$ cat config.mk
export PLATFORM = asap7
export DESIGN_NAME = demux_handshake_router
export DESIGN_NICKNAME = d
export VERILOG_FILES = /design/src/rtl/demux_handshake_router.sv
export SDC_FILE = /design/constraint.sdc
export NUM_CORES = 1
export LEC_CHECK = 0
export ABC_AREA = 1
export BUFFER_PORTS_ARGS = -buffer_cell BUFx2_ASAP7_75t_R
export CORE_ASPECT_RATIO = 0.5
export CORE_MARGIN = 1.2
export CORE_UTILIZATION = 41
export CORNER = TC
export CTS_BUF_LIST = BUFx8_ASAP7_75t_R BUFx16f_ASAP7_75t_R
export DETAILED_ROUTE_END_ITERATION = 6
export PLACE_DENSITY = 0.65
export REMOVE_ABC_BUFFERS = 1
export SLEW_MARGIN = 0
export SYNTH_ARGS = -nofsm -noshare
export SYNTH_HDL_FRONTEND = slang
export SYNTH_SLANG_ARGS = --single-unit
$ cat constraint.sdc
# times in ps, capacitances in fF
create_clock -name clock -period 240 [get_ports clock]
set_clock_uncertainty 20 [all_clocks]
set_input_delay 48 -clock clock [delete_from_list [all_inputs] [get_ports clock]]
set_output_delay 48 -clock clock [all_outputs]
set_load 2 [all_outputs]
$ cat src/rtl/demux_handshake_router.sv
// Single-entry router: takes one word over a 4-phase dav/rfd handshake and
// delivers it to channel 0 or 1 over that channel's own 4-phase handshake.
module demux_handshake_router #(
    parameter int W  = 8,
    parameter int CW = 8
) (
    input  logic          clock,
    input  logic          reset,
    input  logic [W-1:0]  in_data,
    input  logic          in_dest,
    input  logic          in_dav,
    output logic          in_rfd,
    output logic [W-1:0]  out_data0,
    output logic          out_dav0,
    input  logic          out_rfd0,
    output logic [W-1:0]  out_data1,
    output logic          out_dav1,
    input  logic          out_rfd1,
    output logic [CW-1:0] count0,
    output logic [CW-1:0] count1,
    output logic          busy
);

    typedef enum logic [2:0] {
        S_IN_WAIT,
        S_IN_REL,
        S_OUT_PRESENT,
        S_OUT_ACK,
        S_OUT_REL
    } state_t;

    state_t        state_q, state_d;
    logic [W-1:0]  buf_q, buf_d;
    logic          dest_q, dest_d;
    logic          in_rfd_q, in_rfd_d;
    logic          dav0_q, dav0_d;
    logic          dav1_q, dav1_d;
    logic [W-1:0]  data0_q, data0_d;
    logic [W-1:0]  data1_q, data1_d;
    logic [CW-1:0] cnt0_q, cnt0_d;
    logic [CW-1:0] cnt1_q, cnt1_d;
    logic          busy_q, busy_d;

    logic sel_rfd;
    logic sel_dav;

    // Only the addressed consumer's handshake is ever observed.
    assign sel_rfd = dest_q ? out_rfd1 : out_rfd0;
    assign sel_dav = dest_q ? dav1_q   : dav0_q;

    always_comb begin
        // NOTE: every next-state value defaults to its current value first, so
        // no path through the case leaves a signal unassigned (no latches).
        state_d  = state_q;
        buf_d    = buf_q;
        dest_d   = dest_q;
        in_rfd_d = in_rfd_q;
        dav0_d   = dav0_q;
        dav1_d   = dav1_q;
        data0_d  = data0_q;
        data1_d  = data1_q;
        cnt0_d   = cnt0_q;
        cnt1_d   = cnt1_q;

        unique case (state_q)
            S_IN_WAIT: begin
                if (in_dav) begin
                    buf_d    = in_data;
                    dest_d   = in_dest;
                    in_rfd_d = 1'b0;
                    state_d  = S_IN_REL;
                end
            end
            S_IN_REL: begin
                if (!in_dav) state_d = S_OUT_PRESENT;
            end
            S_OUT_PRESENT: begin
                if (dest_q) data1_d = buf_q;
                else        data0_d = buf_q;
                state_d = S_OUT_ACK;
            end
            S_OUT_ACK: begin
                // dav rises only once the consumer shows rfd, a cycle after data.
                if (!sel_dav) begin
                    if (sel_rfd) begin
                        if (dest_q) dav1_d = 1'b1;
                        else        dav0_d = 1'b1;
                    end
                end else if (!sel_rfd) begin
                    if (dest_q) begin
                        dav1_d = 1'b0;
                        cnt1_d = cnt1_q + 1'b1;
                    end else begin
                        dav0_d = 1'b0;
                        cnt0_d = cnt0_q + 1'b1;
                    end
                    state_d = S_OUT_REL;
                end
            end
            S_OUT_REL: begin
                if (sel_rfd) begin
                    in_rfd_d = 1'b1;
                    state_d  = S_IN_WAIT;
                end
            end
            default: state_d = S_IN_WAIT;
        endcase

        busy_d = (state_d != S_IN_WAIT);
    end

    // NOTE: state registers use non-blocking assignments so every flop samples
    // the pre-edge values regardless of statement order.
    always_ff @(posedge clock or posedge reset) begin
        if (reset) begin
            state_q  <= S_IN_WAIT;
            buf_q    <= '0;
            dest_q   <= 1'b0;
            in_rfd_q <= 1'b1;
            dav0_q   <= 1'b0;
            dav1_q   <= 1'b0;
            data0_q  <= '0;
            data1_q  <= '0;
            cnt0_q   <= '0;
            cnt1_q   <= '0;
            busy_q   <= 1'b0;
        end else begin
            state_q  <= state_d;
            buf_q    <= buf_d;
            dest_q   <= dest_d;
            in_rfd_q <= in_rfd_d;
            dav0_q   <= dav0_d;
            dav1_q   <= dav1_d;
            data0_q  <= data0_d;
            data1_q  <= data1_d;
            cnt0_q   <= cnt0_d;
            cnt1_q   <= cnt1_d;
            busy_q   <= busy_d;
        end
    end

    assign in_rfd    = in_rfd_q;
    assign out_data0 = data0_q;
    assign out_dav0  = dav0_q;
    assign out_data1 = data1_q;
    assign out_dav1  = dav1_q;
    assign count0    = cnt0_q;
    assign count1    = cnt1_q;
    assign busy      = busy_q;

endmodule
==> impl_metrics.yaml, run 1 <==
timing:
  fmax_mhz: 3830
  finalHoldViolations: 0
  relSlewSlack_pct: 67.3
  slew_viol_final: 0
  worstMarginPinSlew_ps: 105
  min_period_ps: 261
  rsz0062_at_grt: "true"
  fin_ws_ps: -21.3
  timing.hold.ws_ps: 1.82
  final.period_utilization_pct: 109
  setup_viol: 26
status:
  status: "complete, but fails checks"
  violations: "setup timing"
clocking:
  clock_path_buffers: 2
  cts_sinks: 48
  clock_latency_ps: 49
  cts_buffers: 5
  cts_tree: "built"
  htreeDepth: 2
  clk_pin_slew_ps: 19
  clk_root_buffer_cell: "BUFx8"
routing:
  first_pass_iters: 3
  vias_per_cell: 5.66
  drcViolationCount: 0
  drtIter0Drc: 24
  wl_per_cell_um: 1.53
  wl_um: 711
  vias: 2628
  antenna_left: 0
pwr:
  switchingPower_uw: 641
  total_leakage_power_uw: 0.0388
  swShare_pct: 39.2
  clkPwrFrac_pct: 9.3
  cellPowerDensity_nw_per_um2: 31800
  p_comb_share_pct: 60.7
  intPower_uw: 996
  p_seq_share_pct: 29.9
  ir_drop_mv: 6.82
job:
  cap_violations: 0
worst_setup_path:
  crit_top_cell: "NAND2x2"
  crit_type: "flop to flop"
  cpMaxStageDelayCell: "DFFASRHQNx1"
  crit_arrival_ps: 272
  cp_max_fo: 5
  critPathTopFamily: "simple AND/OR/NAND/NOR gates"
  critPathMaxStageDelay_ps: 61
  cp-start-kind: "flop"
  r2r-end: "count0[4]"
  crit_buf_inv: 2
  rr_startpoint: "dest_q"
  crit_chain: "BUFx6f -> NAND2x2 -> OAI21x1 -> INVx3 -> NAND2x2 -> NOR2x2 -> NAND2x1 -> XOR2x2"
  cp.required_ps: 251
  r2r_slack_ps: -21
  worstRegToRegCells: 8
  cp-end-kind: "flop"
layout:
  drive_gt1_share_pct: 46.9
  n_antenna_cell: 0
  layout_commonest_cell: "BUFx3"
  syn2layout_area_growth_pct: 41.3
  fin_nets: 429
  post-route-util_pct: 59.8
  most-common-layout-cells: "BUFx3 (54), BUFx2 (49), DFFASRHQNx1 (48), TIEHIx1 (48), INVx1 (38)"
  fillCellCount: 460
floorplanning:
  die_w_um: 15.7
  start_util_pct: 42.4
  coreArea_um2: 86.1
  die_height_um: 9.07
  row_count: 24
  die-area_um2: 143
  io_pins: 50
global_routing:
  grt_max_degree: 22
  first_global_vias: 2560
  grt-ovfl-total: 0
  track_usage_pct: 6.49
  grt_pass1_wl_um: 1170
synth:
  synth_cells: 248
  yosys_warnings: 1
  netlist_top_cells_area: "DFFASRHQNx1 (50%), NOR2x1 (6.7%), NAND2x1 (6.2%)"
  ys_ff_latch: 48
  yosysTopAreaCellShare_pct: 49.9
  synth_area_leader_cell: "DFFASRHQNx1"
  avgSynthCellArea_um2: 0.147
  syn_area_um2: 36.5
  ys_types: 28
  yosysSeqAreaShare_pct: 49.9
place:
  gp_congestion: 0.518
  hpwl_um: 513
  portBuffers: 49
hold_path:
  hold_path_class: "input pin to async pin"
-- routing by layer --
| metal | routed length, µm | GRT usage (%) | vias up |
|---|---|---|---|
| M1 | - | - | 1029 |
| M2 | 260 | 13.4 | 1432 |
| M3 | 377 | 14.0 | 121 |
| M4 | 47 | 1.99 | 46 |
| M5 | 27 | 2.02 | 0 |
| M6 | 0 | 0 | 0 |
| M7 | 0 | 0 | - |
-- timing repair --
item                       in CTS  in global routing
pin swaps                      13                 18
resized for setup              16                 27
hold endpoints to repair        0                  6
setup endpoints to repair      51                 55
cloned                          4                  0
hold buffers                    0                  6
setup buffers                  14                 12
-- flip-flops by register name (all words and copies together), names as in the netlist --
| register | count |
|---|---|
| in_rfd | 1 |
| state_q | 3 |
| busy | 1 |
| buf_q | 8 |
| out_data0 | 8 |
| out_data1 | 8 |
| out_dav0 | 1 |
| out_dav1 | 1 |
| count1 | 8 |
| count0 | 8 |
| dest_q | 1 |
-- cells in the mapped netlist --
library cell	count
NOR3x1	2
DFFASRHQNx1	48
NOR2x2	4
TIEHIx1	1
INVx1	50
BUFx6f	2
AND3x1	3
BUFx12f	2
INVx2	2
BUFx3	2
INVx3	1
AOI22x1	2
NAND3x1	1
NAND2x1	26
NAND2x2	7
AOI21x1	3
OR3x1	3
AO21x1	19
OA21x2	13
AO32x1	1
AND2x2	3
OAI21x1	7
BUFx2	1
NOR2x1	28
AO21x2	3
XOR2x2	11
AND3x4	1
XOR2x1	2
-- worst max-delay path by stage --
| stage | cells after the start | slack (ps) | endpoint | startpoint |
|---|---|---|---|---|
| 2_1_floorplan | 7 | -60 | count0[1] | dest_q |
| 3_5_place_dp | 8 | -27 | count0[4] | dest_q |
| 6_report | 8 | -21 | count0[4] | dest_q |
| 3_3_place_gp | 8 | -22 | count0[1] | dest_q |
| 4_1_cts | 8 | -19 | count0[1] | dest_q |
| 5_1_grt | 8 | -30 | count0[4] | dest_q |
-- kinds of logic (layout without fill, tap and decap cells) --
family / after synthesis / in the layout / share of synthesized area [%]
AND/OR/NAND/NOR: 78 / 81 / 21.4
buffers and inverters: 60 / 178 / 9.44
AO/OA/AOI/OAI: 48 / 48 / 13.4
flip-flops: 48 / 48 / 49.9
XOR/XNOR: 13 / 13 / 5.80
other: 1 / 48 / 0.120
-- through the flow --
step	setup TNS [ps]	area [µm²]	power, µW	setup slack, ps	std cells
global placement	-304	46.1	1310	-22.1	421
finish	-197	51.5	1640	-21.3	464
floorplan	-1235	37.5	1050	-60.0	288
CTS	-205	49.1	1560	-19.5	447
global route	-497	51.5	1710	-29.7	464
detailed placement	-445	46.1	1330	-26.7	421
-- worst register-to-register path, stage by stage, from the launching register on --
cell and delay (ps):
DFFASRHQNx1 61, BUFx6f 25, NAND2x2 11, OAI21x1 18
INVx3 13, NAND2x2 21, NOR2x2 26, NAND2x1 15
XOR2x2 33
-- power by group through the flow --
stage               logic (µW)  clock network, µW  registers (µW)
floorplan                  546                  0             508
global placement           816                  0             498
detailed placement         829                  0             500
CTS                        921                155             487
global route              1040                164             498
finish                     995                153             490
-- cell type report --
class	instances	area (µm²)	share of cell area, %
inverter	53	2.62	5.09
clock buffer	5	0.875	1.70
tap	48	1.40	2.72
clock inverter	3	0.175	0.340
sequential	48	18.2	35.3
multi-input combinational	142	15.8	30.7
tie	48	2.10	4.08
timing repair buffer	117	10.3	20.1
Power figures use the tool's default switching activity.
==> inputs of run 2 (changes only) <==
Settings changed: SETUP_SLACK_MARGIN set to 2.0.
==> run 2 against run 1 <==
Against the previous run: the run still ends with setup timing unresolved; sequential share of layout area is 0.070 points lower; total power rose by 0.39%; maximum frequency rose by 0.41%; combinational power about the same; hold slack lost 0.88 ps; global-route usage barely moved; register-to-register slack barely moved; die area unchanged; critical endpoint unchanged; largest power group unchanged; highest routed layer unchanged.
==> impl_metrics.yaml, run 2 (synthesized netlist as in run 1, its figures left out) <==
worst_setup_path:
  cp-end-kind: "flop"
  cpMaxStageDelayCell: "DFFASRHQNx1"
  r2r-end: "count0[4]"
  crit_top_cell: "NAND2x2"
  r2r_slack_ps: -20
  cp-startpoint: "dest_q"
  rr_startpoint: "dest_q"
  cp.required_ps: 252
  cp_max_fo: 5
  worstRegToRegCells: 8
  crit_chain: "BUFx6f -> NAND2x2 -> OAI21x1 -> INVx3 -> NAND2x2 -> NOR2x2 -> NAND2x1 -> XOR2x2"
  crit_arrival_ps: 272
  crit_type: "flop to flop"
  cp-start-kind: "flop"
  critPathMaxStageDelay_ps: 61
  crit_end: "count0[4]"
timing:
  slew_viol_final: 0
  timing.hold.ws_ps: 0.941
  fin_ws_ps: -20.2
  final.period_utilization_pct: 108
  fmax_mhz: 3840
  relSlewSlack_pct: 67.4
  rsz0062_at_grt: "true"
  setup_viol: 28
  min_period_ps: 260
  worstMarginPinSlew_ps: 104
  finalHoldViolations: 0
routing:
  drtIter0Drc: 23
  m2Wirelength_um: 262
  antenna_left: 0
  first_pass_iters: 3
  m4_length_um: 44
  wl_m3_um: 376
  wl_per_cell_um: 1.54
  vias: 2644
  vias_per_cell: 5.71
  wl_um: 712
  drcViolationCount: 0
place:
  hpwl_um: 513
  portBuffers: 49
  gp_congestion: 0.518
pwr:
  p_seq_share_pct: 29.8
  p_comb_share_pct: 60.8
  total_leakage_power_uw: 0.0391
  cellPowerDensity_nw_per_um2: 31800
  clkPwrFrac_pct: 9.4
  ir_drop_mv: 6.87
  swShare_pct: 39.3
  intPower_uw: 998
  p_total_uw: 1640
  switchingPower_uw: 645
clocking:
  htreeDepth: 2
  cts_sinks: 48
  clock_path_buffers: 2
  cts_buffers: 5
  clock_latency_ps: 49
  clk_root_buffer_cell: "BUFx8"
  cts_tree: "built"
  clk_pin_slew_ps: 18
floorplanning:
  die-area_um2: 143
  io_pins: 50
  coreArea_um2: 86.1
  die_height_um: 9.07
  row_count: 24
  die_w_um: 15.7
  start_util_pct: 42.4
global_routing:
  grt_max_degree: 22
  grt_pass1_wl_um: 1170
  grt-ovfl-total: 0
  first_global_vias: 2571
  track_usage_pct: 6.51
layout:
  drive_gt1_share_pct: 47.2
  syn2layout_area_growth_pct: 41.5
  layout_commonest_cell: "BUFx3"
  fillCellCount: 468
  most-common-layout-cells: "BUFx3 (51), BUFx2 (49), DFFASRHQNx1 (48), TIEHIx1 (48), INVx1 (37)"
  fin_nets: 428
  n_antenna_cell: 0
job:
  cap_violations: 0
status:
  status: "complete, but fails checks"
  violations: "setup timing"
hold_path:
  hold_path_class: "input pin to async pin"
## run 2: how the worst min path moves through the flow
stage,cells after the start,endpoint,startpoint
6_report,2,state_q[1],reset
5_1_grt,2,buf_q[0],in_data[0]
4_1_cts,2,buf_q[7],in_data[7]
3_5_place_dp,1,count0[6],count0[6]
3_3_place_gp,1,count0[6],count0[6]
2_1_floorplan,1,buf_q[0],in_data[0]
## run 2: routing by layer
layer  GRT usage (%)  vias up  share of wire, %
M1                 -     1028                 -
M2              13.4     1455                37
M3              14.0      115                53
M4              2.04       46               6.2
M5              2.05        0               4.1
M6                 0        0                 0
M7                 0        -                 0
## run 2: critical path, delay by kind of cell (launching register included)
| family | cells | cell delay, ps |
|---|---|---|
| simple gates | 4 | 71 |
| flops | 1 | 61 |
| buf+inv | 2 | 38 |
| xor+xnor | 1 | 33 |
| compound gates | 1 | 18 |
## run 2: repair_timing
item                                   CTS  global route
cloned                                   4             0
resized for setup                       18            29
endpoints found under the hold margin    0             6
setup buffers                           17             8
setup endpoints to repair               55            56
hold buffers                             0             6
pin swaps                               13            21
## run 2: area by class of cell
type | instances | area (µm²) | share of cell area [%]
multi-input combinational | 142 | 15.9 | 30.7
clock inverter | 3 | 0.175 | 0.339
tap | 48 | 1.40 | 2.71
tie | 48 | 2.10 | 4.07
clock buffer | 5 | 0.875 | 1.69
inverter | 53 | 2.64 | 5.11
timing repair buffer | 116 | 10.4 | 20.1
sequential | 48 | 18.2 | 35.3
## run 2: power by group through the flow
stage / Clock (µW) / Combinational, µW / Sequential (µW)
2_1_floorplan: 0 / 546 / 508
3_3_place_gp: 0 / 816 / 498
3_5_place_dp: 0 / 829 / 500
4_1_cts: 155 / 932 / 487
5_1_grt: 163 / 1050 / 498
6_report: 154 / 1000 / 490
## run 2: through the flow
stage	std cells	TNS, ps	util [%]	setup WS, ps	cell area [µm²]
4_1_cts	450	-205	57.4	-19.5	49.4
5_1_grt	463	-502	60.0	-29.7	51.6
3_5_place_dp	421	-445	53.5	-26.7	46.1
6_report	463	-192	60.0	-20.2	51.6
2_1_floorplan	288	-1235	-	-60.0	37.5
3_3_place_gp	421	-304	53.5	-22.1	46.1
